`src/rtl/alu_seq.sv`:
```
// Sequenced switch/button ALU: A, B, then opcode; result and flags registered.
// Optional ALU_BTN_SYNC_EN adds a two-flop synchronizer on each button.
module alu_seq #(
    parameter int BUS_SIZE    = 8,
    parameter int OPCODE_SIZE = 6,
    parameter int SHAMT_SIZE  = $clog2(BUS_SIZE)
) (
    input  logic                i_clock,
    input  logic                i_reset_n,
    input  logic [BUS_SIZE-1:0] i_switches,
    input  logic                i_button1,
    input  logic                i_button2,
    input  logic                i_button3,
    output logic [BUS_SIZE-1:0] o_result,
    output logic                o_carry,
    output logic                o_overflow,
    output logic                o_zero,
    output logic                o_error,
    output logic                o_valid,
    output logic [1:0]          o_state
);

    typedef enum logic [1:0] {
        WAIT_A  = 2'd0,
        WAIT_B  = 2'd1,
        WAIT_OP = 2'd2,
        DONE    = 2'd3
    } state_t;

    localparam logic [OPCODE_SIZE-1:0] OP_ADD  = OPCODE_SIZE'(6'b100000);
    localparam logic [OPCODE_SIZE-1:0] OP_SUB  = OPCODE_SIZE'(6'b100010);
    localparam logic [OPCODE_SIZE-1:0] OP_AND  = OPCODE_SIZE'(6'b100100);
    localparam logic [OPCODE_SIZE-1:0] OP_OR   = OPCODE_SIZE'(6'b100101);
    localparam logic [OPCODE_SIZE-1:0] OP_XOR  = OPCODE_SIZE'(6'b100110);
    localparam logic [OPCODE_SIZE-1:0] OP_NOR  = OPCODE_SIZE'(6'b100111);
    localparam logic [OPCODE_SIZE-1:0] OP_SRL  = OPCODE_SIZE'(6'b000010);
    localparam logic [OPCODE_SIZE-1:0] OP_SRA  = OPCODE_SIZE'(6'b000011);
    localparam logic [OPCODE_SIZE-1:0] OP_SLL  = OPCODE_SIZE'(6'b000000);
    localparam logic [OPCODE_SIZE-1:0] OP_SLT  = OPCODE_SIZE'(6'b101010);
    localparam logic [OPCODE_SIZE-1:0] OP_SLTU = OPCODE_SIZE'(6'b101011);

    function automatic logic op_known(input logic [OPCODE_SIZE-1:0] op);
        case (op)
            OP_ADD, OP_SUB, OP_AND, OP_OR, OP_XOR, OP_NOR,
            OP_SRL, OP_SRA, OP_SLL, OP_SLT, OP_SLTU: op_known = 1'b1;
            default:                                 op_known = 1'b0;
        endcase
    endfunction

    state_t                 state_q, state_d;
    logic [BUS_SIZE-1:0]    a_q, b_q, result_q;
    logic [OPCODE_SIZE-1:0] op_q;
    logic                   carry_q, ovf_q, zero_q, valid_q;
    logic [2:0]             btn_raw, btn, btn_q, rise;
    logic                   ld_a, ld_b, exec;

    assign btn_raw = {i_button3, i_button2, i_button1};

`ifdef ALU_BTN_SYNC_EN
    logic [2:0] sync1_q, sync2_q;

    always_ff @(posedge i_clock or negedge i_reset_n) begin
        if (!i_reset_n) begin
            sync1_q <= '0;
            sync2_q <= '0;
        end else begin
            sync1_q <= btn_raw;
            sync2_q <= sync1_q;
        end
    end

    assign btn = sync2_q;
`else
    assign btn = btn_raw;
`endif

    always_ff @(posedge i_clock or negedge i_reset_n) begin
        if (!i_reset_n) btn_q <= '0;
        else            btn_q <= btn;
    end

    assign rise = btn & ~btn_q;

    always_ff @(posedge i_clock or negedge i_reset_n) begin
        if (!i_reset_n) state_q <= WAIT_A;
        else            state_q <= state_d;
    end

    always_comb begin
        state_d = state_q;
        ld_a    = 1'b0;
        ld_b    = 1'b0;
        exec    = 1'b0;
        unique case (state_q)
            WAIT_A: if (rise[0]) begin
                ld_a    = 1'b1;
                state_d = WAIT_B;
            end
            WAIT_B: if (rise[1]) begin
                ld_b    = 1'b1;
                state_d = WAIT_OP;
            end
            WAIT_OP: if (rise[2]) begin
                exec    = 1'b1;
                state_d = DONE;
            end
            DONE: if (rise[0]) begin
                ld_a    = 1'b1;
                state_d = WAIT_B;
            end
            default: state_d = WAIT_A;
        endcase
    end

    // The opcode is taken live from the switches in the executing cycle.
    logic [OPCODE_SIZE-1:0] op;
    logic [SHAMT_SIZE-1:0]  shamt;
    logic [BUS_SIZE:0]      sum, diff;
    logic [BUS_SIZE-1:0]    alu_res;
    logic                   alu_c, alu_v, sa, sb;

    assign op    = i_switches[OPCODE_SIZE-1:0];
    assign shamt = b_q[SHAMT_SIZE-1:0];
    assign sum   = {1'b0, a_q} + {1'b0, b_q};
    assign diff  = {1'b0, a_q} - {1'b0, b_q};
    assign sa    = a_q[BUS_SIZE-1];
    assign sb    = b_q[BUS_SIZE-1];

    always_comb begin
        alu_res = '0;
        alu_c   = 1'b0;
        alu_v   = 1'b0;
        unique case (op)
            OP_ADD: begin
                alu_res = sum[BUS_SIZE-1:0];
                alu_c   = sum[BUS_SIZE];
                alu_v   = (sa == sb) && (sum[BUS_SIZE-1] != sa);
            end
            OP_SUB: begin
                alu_res = diff[BUS_SIZE-1:0];
                alu_c   = diff[BUS_SIZE];
                alu_v   = (sa != sb) && (diff[BUS_SIZE-1] != sa);
            end
            OP_AND:  alu_res = a_q & b_q;
            OP_OR:   alu_res = a_q | b_q;
            OP_XOR:  alu_res = a_q ^ b_q;
            OP_NOR:  alu_res = ~(a_q | b_q);
            OP_SRL:  alu_res = a_q >> shamt;
            OP_SRA:  alu_res = $signed(a_q) >>> shamt;
            OP_SLL:  alu_res = a_q << shamt;
            OP_SLT:  alu_res = {{(BUS_SIZE-1){1'b0}},
                                ($signed(a_q) < $signed(b_q))};
            OP_SLTU: alu_res = {{(BUS_SIZE-1){1'b0}}, (a_q < b_q)};
            default: alu_res = '0;
        endcase
    end

    always_ff @(posedge i_clock or negedge i_reset_n) begin
        if (!i_reset_n) begin
            a_q      <= '0;
            b_q      <= '0;
            op_q     <= '0;
            result_q <= '0;
            carry_q  <= 1'b0;
            ovf_q    <= 1'b0;
            zero_q   <= 1'b0;
            valid_q  <= 1'b0;
        end else begin
            if (ld_a) a_q <= i_switches;
            if (ld_b) b_q <= i_switches;
            if (exec) begin
                op_q     <= op;
                result_q <= alu_res;
                carry_q  <= alu_c;
                ovf_q    <= alu_v;
                zero_q   <= (alu_res == '0);
            end
            if (exec)      valid_q <= 1'b1;
            else if (ld_a) valid_q <= 1'b0;
        end
    end

    assign o_result   = result_q;
    assign o_carry    = carry_q;
    assign o_overflow = ovf_q;
    assign o_zero     = zero_q;
    assign o_error    = ~op_known(op_q);
    assign o_valid    = valid_q;
    assign o_state    = state_q;

endmodule

```
`config.mk`:
```
export PLATFORM = asap7
export DESIGN_NAME = alu_seq
export DESIGN_NICKNAME = d
export VERILOG_FILES = /design/src/rtl/alu_seq.sv
export SDC_FILE = /design/constraint.sdc
export NUM_CORES = 1
export LEC_CHECK = 0
export ABC_AREA = 1
export BUFFER_PORTS_ARGS = -buffer_cell BUFx2_ASAP7_75t_R
export CORE_MARGIN = 1
export CORE_UTILIZATION = 50
export CORNER = BC
export CTS_BUF_LIST = BUFx4_ASAP7_75t_R BUFx8_ASAP7_75t_R
export DETAILED_ROUTE_END_ITERATION = 12
export GPL_ROUTABILITY_DRIVEN = 0
export PLACE_DENSITY = 0.78
export SLEW_MARGIN = 10
export SYNTH_ARGS = -nofsm -noshare
export SYNTH_HDL_FRONTEND = slang
export SYNTH_SLANG_ARGS = --single-unit
```
`constraint.sdc`:
```
# times in ps, capacitances in fF
create_clock -name i_clock -period 320 [get_ports i_clock]
set_input_delay 32 -clock i_clock [delete_from_list [all_inputs] [get_ports i_clock]]
set_output_delay 32 -clock i_clock [all_outputs]
set_load 2 [all_outputs]
```
### After elaboration in Yosys (flattened, before gate mapping)

Index checks and enable logic that the tools add are counted.

* add/subtract/negate cells: 2
* $mul: 0
* divide/modulo/power cells: 0
* magnitude comparators: 2
* equality and inequality tests: 30
* shifts and indexed selects: 3
* multiplexer cells: 16
* bitwise logic cells: 7
* reductions and logical operators: 10

Operators by type and width (count)
* 6-bit equality test, second input constant: 16
* 8-bit case mux with 11 select lines: 1
* 6-bit by 2-bit equality test with 1-bit output, second input constant: 4
* 8-bit < comparator: 2
* 6-bit logical NOT: 2
* 11-bit OR reduction: 1
* 8-bit by 8-bit adder with 9-bit output: 1
* 1-bit 2-to-1 mux: 9
* 8-bit by 8-bit subtractor with 9-bit output: 1
* 8-bit bitwise AND: 1
* 8-bit logical NOT: 1
* 8-bit NOT: 1
* 8-bit OR: 1
* 8-bit by 3-bit left shift with 8-bit output: 1
* 8-bit by 3-bit right shift with 8-bit output: 1
* 8-bit by 3-bit >>> shifter with 8-bit output: 1
* 8-bit XOR: 1
* 2-bit 2-to-1 mux: 3
* 2-bit case mux with 3 select lines: 1
* 2-bit equality test, second input constant: 2
* 2-bit inequality test, second input constant: 2
* 1-bit case mux with 2 select lines: 2
* 3-bit bitwise AND: 1
* 1-bit inequality test: 3
* 10 further kinds: 11

* register bits after elaboration: 39
* bits in latches: 0
* memory bits (writable): 0
* memory bits (read-only): 0
* input bits: 13
* output and inout port bits: 15
* word-level logic and storage cells: 80
* memories: 0

### Longest topological paths before layout

Gate-level depths: netlist of the first run.

* depth after elaboration: 6
* depth in mapped cells: 14
* gate-level depth less buffers: 13

### Worst setup path after synthesis of the first run

Ideal clock, no wire load.

* path type: reg-to-reg
* start: register b_q[1]
* end: register zero_q (netlist: o_zero)
* setup time: 15.1 ps
* data arrival time: 249.9 ps
* data required time: 304.9 ps
* slack: 55.0 ps
* cell stages (with the launch flop): 15
* buffers on the path: 2
* clock period less this slack: 265.0 ps
* cells stage by stage: DFFASRHQNx1 BUFx6f INVx3 BUFx6f FAx1 XNOR2x2 NAND2x1 NAND2x1 NOR2x1 NAND2x1 NOR2x1 NAND2x1 NOR2x1 NAND2x1 OAI21x1

* longest elaborated chain between the ends: 4
* elaborated cells on any way between the ends: 13
* classes of those cells: 2 x add/sub; 2 x order compare; 3 x shift; 1 x mux; 4 x bitwise; 1 x reduce/logical

RTL lines
* from (decl): RTL line 51 `logic [BUS_SIZE-1:0] a_q, b_q, result_q;`
* from (signal assigned): RTL line 170 `if (ld_b) b_q <= i_switches;`
* branches (longest 2 deep; another with 8-bit by 8-bit subtractor with 9-bit output)
* 8-bit case mux with 11 select lines *: RTL line 133 `unique case (op)`
* 8-bit logical NOT *: RTL line 176 `zero_q <= (alu_res == '0);`
* to (signal assigned): RTL line 176
* to (decl): RTL line 53 `logic carry_q, ovf_q, zero_q, valid_q;`

Every way passes the cells marked *.
A chain may end at the register's enable or synchronous reset.

### Worst setup path after layout of the first run

* start: register b_q[2]
* end: register result_q[7] (netlist: o_result[7])

* longest elaborated chain between the ends: 2
* elaborated cells on any way between the ends: 6
* classes of those cells: 2 x add/sub; 3 x shift; 1 x mux

RTL lines
* 8-bit by 8-bit subtractor with 9-bit output, or another cell as far along: RTL line 125 `assign diff = {1'b0, a_q} - {1'b0, b_q};`
* 8-bit case mux with 11 select lines *: RTL line 133
* to (signal assigned): RTL line 173 `result_q <= alu_res;`
* to (decl): RTL line 51

Mark *: on every way between the ends. The rest lies on a longest branch, timed or not.

==> results.ini, run 1 <==
[floorplan]
start_util_pct = 51.50
num_rows = 42
dieArea_um2 = 186.2
fp.coreArea_um2 = 131.7
ios = 28
die_y_um = 13.64
fp.dieW_um = 13.64

[cells_and_area]
nNetsFinal = 660
drive_gt1_share_pct = 21.79
num_antenna_cells = 0
final_cell_mix = NOR2x1, INVx1, NAND2x1, AO21x1, AOI21x1
final_common_cell = NOR2x1
syn_to_final_growth_pct = 7.828
fin_cells = 731

[clock_network]
root_buffer = BUFx4
h-tree-depth = 2
clk_pin_slew_ps = 20
cts.sinks = 39
clockBufferDepth = 2
cts_tree = done
cts_inserted_buffers = 5
insertion_delay_ps = 44
post_cts_resized = 0

[worst_setup_path]
path_class = flop to flop
critPathArrivalTime_ps = 295
critPathLaunch = b_q[2]
cp-end-kind = flop
r2r-start = b_q[2]
critPathMaxFanout = 10
crit_path_start_kind = flop
required_ps = 350

[routing]
drc = 0
first_iter_violations = 68
via_per_inst = 6.988
routedWlPerCell_um = 2.010
ant_nets = 0
vias = 5108
firstDrtPassIters = 4
wl_m3_um = 740
wirelength_mm = 1.469
wl_m4_um = 146
drt-m2-wl_um = 549

[pwr]
vdd_drop_max_mv = 9.276
p_leak_nw = 39.67
powerDensity_mw_per_mm2 = 29770
p_total_mw = 2.176

[synthesis]
syn_avg_cell_area_um2 = 0.1165
synthArstFlopShare_pct = 100.0
synth_top_cell_by_area = DFFASRHQNx1
synth.top_cells.by_area = DFFASRHQNx1, NOR2x1, AOI21x1
yosys_register_bits = 39
synth_fa_ha_area_share_pct = 0.6882
ys.flop_type = DFFASRHQNx1
ys_seq_area_share_pct = 21.81
yosysWarnings = 1
synthSimpleGateAreaFrac_pct = 37.27
synth_top_area_share_pct = 21.81
synthXorXnorAreaFrac_pct = 2.839
syn_inst = 582
synth_compound_area_share_pct = 26.97
yosysUniqueCellTypes = 36
synth_area_um2 = 67.80
synth_comb_area_leader = simple AND/OR/NAND/NOR gates

[timing]
fin_crit_sh_pct = 82.86
fmax_ghz = 3.772
final-hold-violation-count = 0
rsz0062_at_grt = no
fin_worst_skew_ps = 3.927
period_needed_ps = 265.1
slew_headroom_pct = 52.68
tightest_slew_ps = 151.4
setup_tns_ps = 0
finalSetupViolCount = 0
drv_slew = 0

[grt]
grt_max_degree = 40
grt_pass1_wl_mm = 2.335
grt_pass1_vias = 4728
grt_use_total_pct = 10.06
overflow = 0

[hold_path]
hold_class = primary input to flop
hp-start = i_switches[7]

[run]
drv_cap = 0

[placed_design]
hpwl_mm = 1.215
port-buffer-count = 27
dp_cells = 716

[run_status]
outcome = finished, final reports clean

[path summary, 6_finish.rpt]
check | slack, ps | cells after the start | end
setup / recovery | 55 | 10 | o_result[7]
hold / removal | 1 | 2 | b_q[7]
setup reg to reg | 55 | 10 | o_result[7]
hold reg to reg | 39 | 1 | o_result[7]
max in group asynchronous | 278 | 1 | a_q[0]
min in group asynchronous | 2 | 1 | o_result[6]
[layer usage]
metal | track usage (%) | vias to the layer above | share of wire (%)
M7 | 0 | - | 0
M2 | 23.26 | 2766 | 37
M1 | - | 1949 | -
M5 | 1.760 | 0 | 2.2
M6 | 0 | 0 | 0
M4 | 2.384 | 47 | 9.9
M3 | 21.21 | 346 | 50
[worst max-delay path, stage by stage, from the launching register on]
cell and delay, ps:
DFFASRHQNx1 78, BUFx3 32, AND2x2 23, INVx1 11
OAI21x1 13, OAI21x1 16, AOI21x1 14, XOR2x2 27
NAND2x1 9, AO21x1 20, OAI21x1 6
[power by group]
group	internal (mW)	switching, mW	total [mW]
clock network	0.0557	0.0677	0.123
registers	0.293	0.125	0.418
logic	0.604	1.03	1.64
total	0.952	1.22	2.18
[sequential cells by signal, summed over array words and instances (netlist names)]
register / flops
a_q: 8
b_q: 8
o_valid: 1
op_q: 6
o_state: 2
btn_q: 3
o_zero: 1
o_carry: 1
o_overflow: 1
o_result: 8
[synth_stat cells (2+ instances only)]
cell	instances
BUFx6f	15
OAI22x1	2
OR4x1	3
NOR2x1	96
BUFx2	5
XOR2x2	7
NOR2x2	17
INVx1	72
NAND2x2	13
BUFx4f	2
DFFASRHQNx1	39
AO21x1	53
NAND2x1	61
AOI211x1	2
AND3x1	17
AND2x2	17
OA21x2	11
NOR3x1	4
MAJx2	2
XNOR2x2	5
AOI21x1	52
INVx2	5
AOI22x1	3
OAI21x1	43
NAND3x1	19
INVx3	7
[through the flow]
| stage | instance area, um2 | utilization [%] | hold WS, ps | setup slack (ps) |
|---|---|---|---|---|
| floorplan | 69.46 | - | 15.10 | 55.02 |
| global placement | 71.73 | 54.48 | 33.80 | 64.92 |
| detailed placement | 71.73 | 54.48 | 33.79 | 61.43 |
| CTS | 73.03 | 55.47 | 0.3459 | 57.79 |
| global route | 73.10 | 55.53 | 0.3533 | 45.76 |
| finish | 73.10 | 55.53 | 1.287 | 54.86 |
[cell families after synthesis]
group,count (synthesis)
other cells,1
compound gates,169
simple gates,249
xor+xnor,12
flops,39
fa+ha+maj,3
buf+inv,109
[cell type report]
class / instances / area, um2
flip-flops and latches: 39 / 14.78
well taps: 84 / 2.449
clock inverters: 2 / 0.1750
multi-input cells: 433 / 45.94
tie cells: 39 / 1.706
inverters: 85 / 4.039
fillers: 693 / 58.55
clock buffers: 6 / 0.6853
repair buffers: 43 / 3.324
[repair_timing]
item,CTS,global route
endpoints found under the hold margin,3,1
setup buffers,0,0
hold buffers,6,1
Note: power is estimated with default switching activity, not from simulation.
==> inputs of run 2 (changes only) <==
- clock period: 320 -> 270 ps (I/O delays scaled with it)
==> run 2 against run 1 <==
Compared with the run above: the flow now finishes with violations (negative hold slack); worst setup slack lost 40 ps; critical path depth grew 1; die area unchanged; core utilization increased by 0.61 points; worst hold slack worse by 3.7 ps; largest cell class unchanged; highest routed layer unchanged.
==> results.ini, run 2 (synthesized netlist as in run 1, its figures left out) <==
[run_status]
outcome = finished, violations left
violations = negative hold slack

[clock_network]
post_cts_resized = 0
clk_pin_slew_ps = 21
root_buffer = BUFx4
h-tree-depth = 2
cts_tree = done
insertion_delay_ps = 44
clockBufferDepth = 2
cts_inserted_buffers = 5
cts.sinks = 39

[placed_design]
port-buffer-count = 27
dp_cells = 723
placed_area_um2 = 72.46
hpwl_mm = 1.261

[routing]
first_iter_violations = 72
drc = 0
wl_m4_um = 166
vias = 5204
drt-m2-wl_um = 525
firstDrtPassIters = 4
wl_m3_um = 803
ant_nets = 0
routedWlPerCell_um = 2.068
wirelength_mm = 1.528
via_per_inst = 7.042

[floorplan]
num_rows = 42
fp.dieW_um = 13.64
ios = 28
die_y_um = 13.64
dieArea_um2 = 186.2
start_util_pct = 51.50
fp.coreArea_um2 = 131.7

[worst_setup_path]
cp-end-kind = flop
critPathArrivalTime_ps = 283
crit_path_start_kind = flop
path_class = flop to flop
required_ps = 298
critPathMaxFanout = 6

[cells_and_area]
final_common_cell = NOR2x1
nNetsFinal = 668
fin_cells = 739
syn_to_final_growth_pct = 9.011
num_antenna_cells = 0
drive_gt1_share_pct = 22.75
final_cell_mix = NOR2x1, INVx1, NAND2x1, AO21x1, AOI21x1
design_area_um2 = 73.91

[grt]
grt_pass1_wl_mm = 2.443
grt_pass1_vias = 4874
overflow = 0
grt_max_degree = 40
grt_use_total_pct = 10.54

[pwr]
vdd_drop_max_mv = 9.358
powerDensity_mw_per_mm2 = 35390
p_leak_nw = 40.52

[timing]
rsz0062_at_grt = no
fin_crit_sh_pct = 94.36
hold-worst-slack_ps = -2.372
period_needed_ps = 254.8
drv_slew = 0
final-hold-violation-count = 6
tightest_slew_ps = 147.7
fmax_ghz = 3.925
fin_worst_skew_ps = 4.524
setup_tns_ps = 0
finalSetupViolCount = 0
slew_headroom_pct = 53.84

[hold_path]
hold_class = primary input to async pin

[run]
drv_cap = 0

run 2: cell types whose count changed in the layout (fill, tap and decap cells not counted), sizes merged:
cell,before,now
BUF,49,57
run 2: layout make-up:
cell class                 count  area [um2]
clock inverter                 2      0.1750
tap                           84       2.449
fill                         706       57.75
sequential                    39       14.78
multi-input combinational    433       45.94
timing repair buffer          51       4.126
inverter                      85       4.039
tie                           39       1.706
clock buffer                   6      0.6853
run 2: stage by stage:
stage / util [%] / power (mW) / setup slack [ps]
2_1_floorplan: - / 2.254 / 5.020
3_3_place_gp: 55.04 / 2.430 / 24.41
3_5_place_dp: 55.04 / 2.454 / 22.31
4_1_cts: 56.14 / 2.605 / 20.06
5_1_grt: 56.14 / 2.709 / 10.42
6_report: 56.14 / 2.615 / 15.23
run 2: per-layer routing:
| layer | track usage, % | vias up | part of all wire (%) |
|---|---|---|---|
| M5 | 1.691 | 0 | 2.1 |
| M6 | 0 | 0 | 0 |
| M1 | - | 1965 | - |
| M3 | 23.13 | 378 | 53 |
| M7 | 0 | - | 0 |
| M2 | 24.02 | 2819 | 34 |
| M4 | 1.815 | 42 | 11 |
run 2: path summary, 6_finish.rpt:
path,depth (start not counted),to,slack [ps],startpoint
setup / recovery,11,o_result[7],15,a_q[3]
hold / removal,1,o_result[4],-2,i_reset_n
setup reg to reg,11,o_result[7],15,a_q[3]
hold reg to reg,1,o_result[4],39,o_result[4]
max in group asynchronous,1,a_q[4],232,i_reset_n
min in group i_clock,2,b_q[4],1,i_switches[4]
run 2: timing repair:
item | CTS | global route
setup buffers | 0 | 0
hold buffers | 8 | 0
endpoints found under the hold margin | 5 | 0
run 2: power breakdown:
part	internal, mW	switching [mW]
registers	0.347	0.142
clock network	0.0662	0.0841
logic	0.738	1.24
run 2: worst max-delay path: stages, from the launching register on:
cell and delay (ps):
DFFASRHQNx1 69, INVx3 22, NAND2x1 17, INVx1 21, AOI21x1 16, OA21x2 23
NAND2x2 14, INVx3 8, NAND2x1 9, AOI21x1 12, AO21x1 19, OAI21x1 6
==> inputs of run 3 (changes only) <==
- ABC_AREA: 1 -> unset
- BUFFER_PORTS_ARGS: -buffer_cell BUFx2_ASAP7_75t_R -> -buffer_cell BUFx3_ASAP7_75t_R
- GPL_TIMING_DRIVEN: unset -> 1
- PLACE_DENSITY: 0.78 -> 0.79
==> run 3 against run 2 <==
Compared with the run above: the flow still finishes with violations (negative hold slack); clock skew fell by 1.3 ps; core utilization is 1.9 points higher; fmax fell by 3.3%; synthesized cell count fell by 21%; critical path depth decreased by 1; via count is 11% lower; die area decreased by 13%; clock power decreased by 16%; critical path type unchanged.
==> results.ini, run 3 <==
[timing]
tightest_slew_ps = 110.3
period_needed_ps = 263.5
rsz0062_at_grt = yes
fin_crit_sh_pct = 97.59
hold-worst-slack_ps = -1.466
final-hold-violation-count = 2
slew_headroom_pct = 65.52
layout_setup_ws_ps = 6.513
setup_tns_ps = 0
fin_worst_skew_ps = 3.196
drv_slew = 0
finalSetupViolCount = 0
fmax_ghz = 3.795

[worst_setup_path]
required_ps = 309
cp-end-kind = flop
crit_path_start_kind = flop
slowest_stage = DFFASRHQNx1
slowest_delay_ps = 47
r2r-start = b_q[0]
critPathMaxFanout = 4
crit_chain = INVx1 > AND2x4 > FAx1 > OA22x2 > AO221x1 > NAND2x1 > AOI211x1 > OA211x2 > OA21x2 > OA31x2
path_class = flop to flop
critPathLaunch = b_q[0]
critPathArrivalTime_ps = 303

[pwr]
powerDensity_mw_per_mm2 = 34630
p_leak_nw = 37.52
p_total_mw = 2.249
vdd_drop_max_mv = 10.26

[synthesis]
synth_top_cell_by_area = DFFASRHQNx1
ys.flop_type = DFFASRHQNx1
synth_commonest_cells = INVx1, AO21x1, DFFASRHQNx1
synthArstFlopShare_pct = 100.0
syn_inst = 460
synth.most_common_cell = INVx1
yosys_register_bits = 39
synth.top_cells.by_area = DFFASRHQNx1, OA211x2, AO21x1
ys_seq_area_share_pct = 25.80
syn_avg_cell_area_um2 = 0.1246
synth_area_um2 = 57.30
synth_top_area_share_pct = 25.80
yosysUniqueCellTypes = 46
yosysWarnings = 1

[routing]
drt-m2-wl_um = 459
wl_m3_um = 660
first_iter_violations = 121
firstDrtPassIters = 4
drc = 0
vias = 4641
wl_m4_um = 171
wirelength_mm = 1.318
via_per_inst = 7.571
routedWlPerCell_um = 2.150
ant_nets = 0

[clock_network]
clockBufferDepth = 2
cts_inserted_buffers = 5
clk_pin_slew_ps = 20
h-tree-depth = 2
cts_tree = done
cts.sinks = 39
root_buffer = BUFx4
insertion_delay_ps = 44

[cells_and_area]
drive_gt1_share_pct = 42.06
final_cell_mix = BUFx3, INVx1, AO21x1, DFFASRHQNx1, TIEHIx1
nNetsFinal = 549
fin_cells = 613
final_util_pct = 57.99
num_antenna_cells = 0
syn_to_final_growth_pct = 13.36
final_common_cell = BUFx3

[run_status]
violations = negative hold slack
outcome = finished, violations left

[floorplan]
fp.coreArea_um2 = 112.0
start_util_pct = 51.15
ios = 28
die_y_um = 12.71
dieArea_um2 = 161.4
num_rows = 39
fp.dieW_um = 12.71

[placed_design]
hpwl_mm = 1.011
dp_cells = 593
port-buffer-count = 27
dp_slack_ps = 1.043

[grt]
grt_pass1_wl_mm = 2.046
grt_use_total_pct = 9.657
grt_max_degree = 40
overflow = 0
grt_pass1_vias = 4053

[hold_path]
hold_class = primary input to async pin

[run]
drv_cap = 0

-- run 3: cell count changes after synthesis, sizes merged, moves of 15 or more --
| cell | change |
|---|---|
| AOI21 | -44 |
| BUF | +15 |
| INV | -39 |
| NAND2 | -46 |
| NAND3 | -19 |
| NOR2 | -92 |
| OA21 | +15 |
| OA211 | +31 |
| OAI21 | -35 |
| OR3 | +15 |
-- run 3: path summary, 6_finish.rpt --
check                      slack [ps]     endpoint  cells after the start
hold reg to reg                    39  o_result[7]                      1
setup / recovery                    7   o_overflow                     10
min in group i_clock                2       a_q[5]                      2
hold / removal                     -1     btn_q[0]                      2
max in group asynchronous         239  o_result[4]                      2
setup reg to reg                    7   o_overflow                     10
-- run 3: power breakdown --
group          switching, mW  total (mW)  internal [mW]
registers              0.115       0.473          0.358
logic                  0.791        1.65          0.860
clock network         0.0769       0.126         0.0489
-- run 3: logic make-up after synthesis --
logic type | synth area share (%)
buffers and inverters | 9.313
XOR/XNOR | 5.878
flip-flops | 25.80
adder cells (fa/ha/maj) | 2.417
other | 0.07634
AND/OR/NAND/NOR | 23.66
AO/OA/AOI/OAI | 32.85
-- run 3: repair_timing --
| item | CTS | global route |
|---|---|---|
| pin swaps | 0 | 2 |
| endpoints found under the hold margin | 44 | 0 |
| hold buffers | 9 | 0 |
| gates resized for setup | 1 | 0 |
| setup endpoints to repair | 1 | 2 |
| setup buffers | 0 | 4 |
-- run 3: cell type report --
| type | instances | area [um2] |
|---|---|---|
| multi-input combinational | 335 | 37.21 |
| inverter | 46 | 2.114 |
| fill | 609 | 47.06 |
| tap | 78 | 2.274 |
| clock inverter | 2 | 0.1604 |
| tie | 39 | 1.706 |
| sequential | 39 | 14.78 |
| timing repair buffer | 69 | 6.197 |
| clock buffer | 5 | 0.5103 |
-- run 3: critical path, delay by kind of cell, from the launching register on --
| family | cells | cell delay, ps |
|---|---|---|
| AO/OA/AOI/OAI | 6 | 143 |
| adder cells (fa/ha/maj) | 1 | 23 |
| buffers and inverters | 1 | 14 |
| flip-flops | 1 | 47 |
| AND/OR/NAND/NOR | 2 | 32 |
-- run 3: per-stage QoR --
step                hold slack [ps]  instance area, um2
floorplan                     10.10               59.05
finish                       -1.466               64.95
detailed placement            28.08               63.20
global route                  1.693               64.95
CTS                           1.497               64.55
global placement              28.10               63.20
-- run 3: layer usage --
layer	part of all wire, %	track usage (%)	vias to the layer above
M7	0	0	-
M6	0	0	0
M5	2.0	1.942	0
M4	13	2.002	27
M3	50	19.60	337
M2	35	23.51	2532
M1	-	-	1745
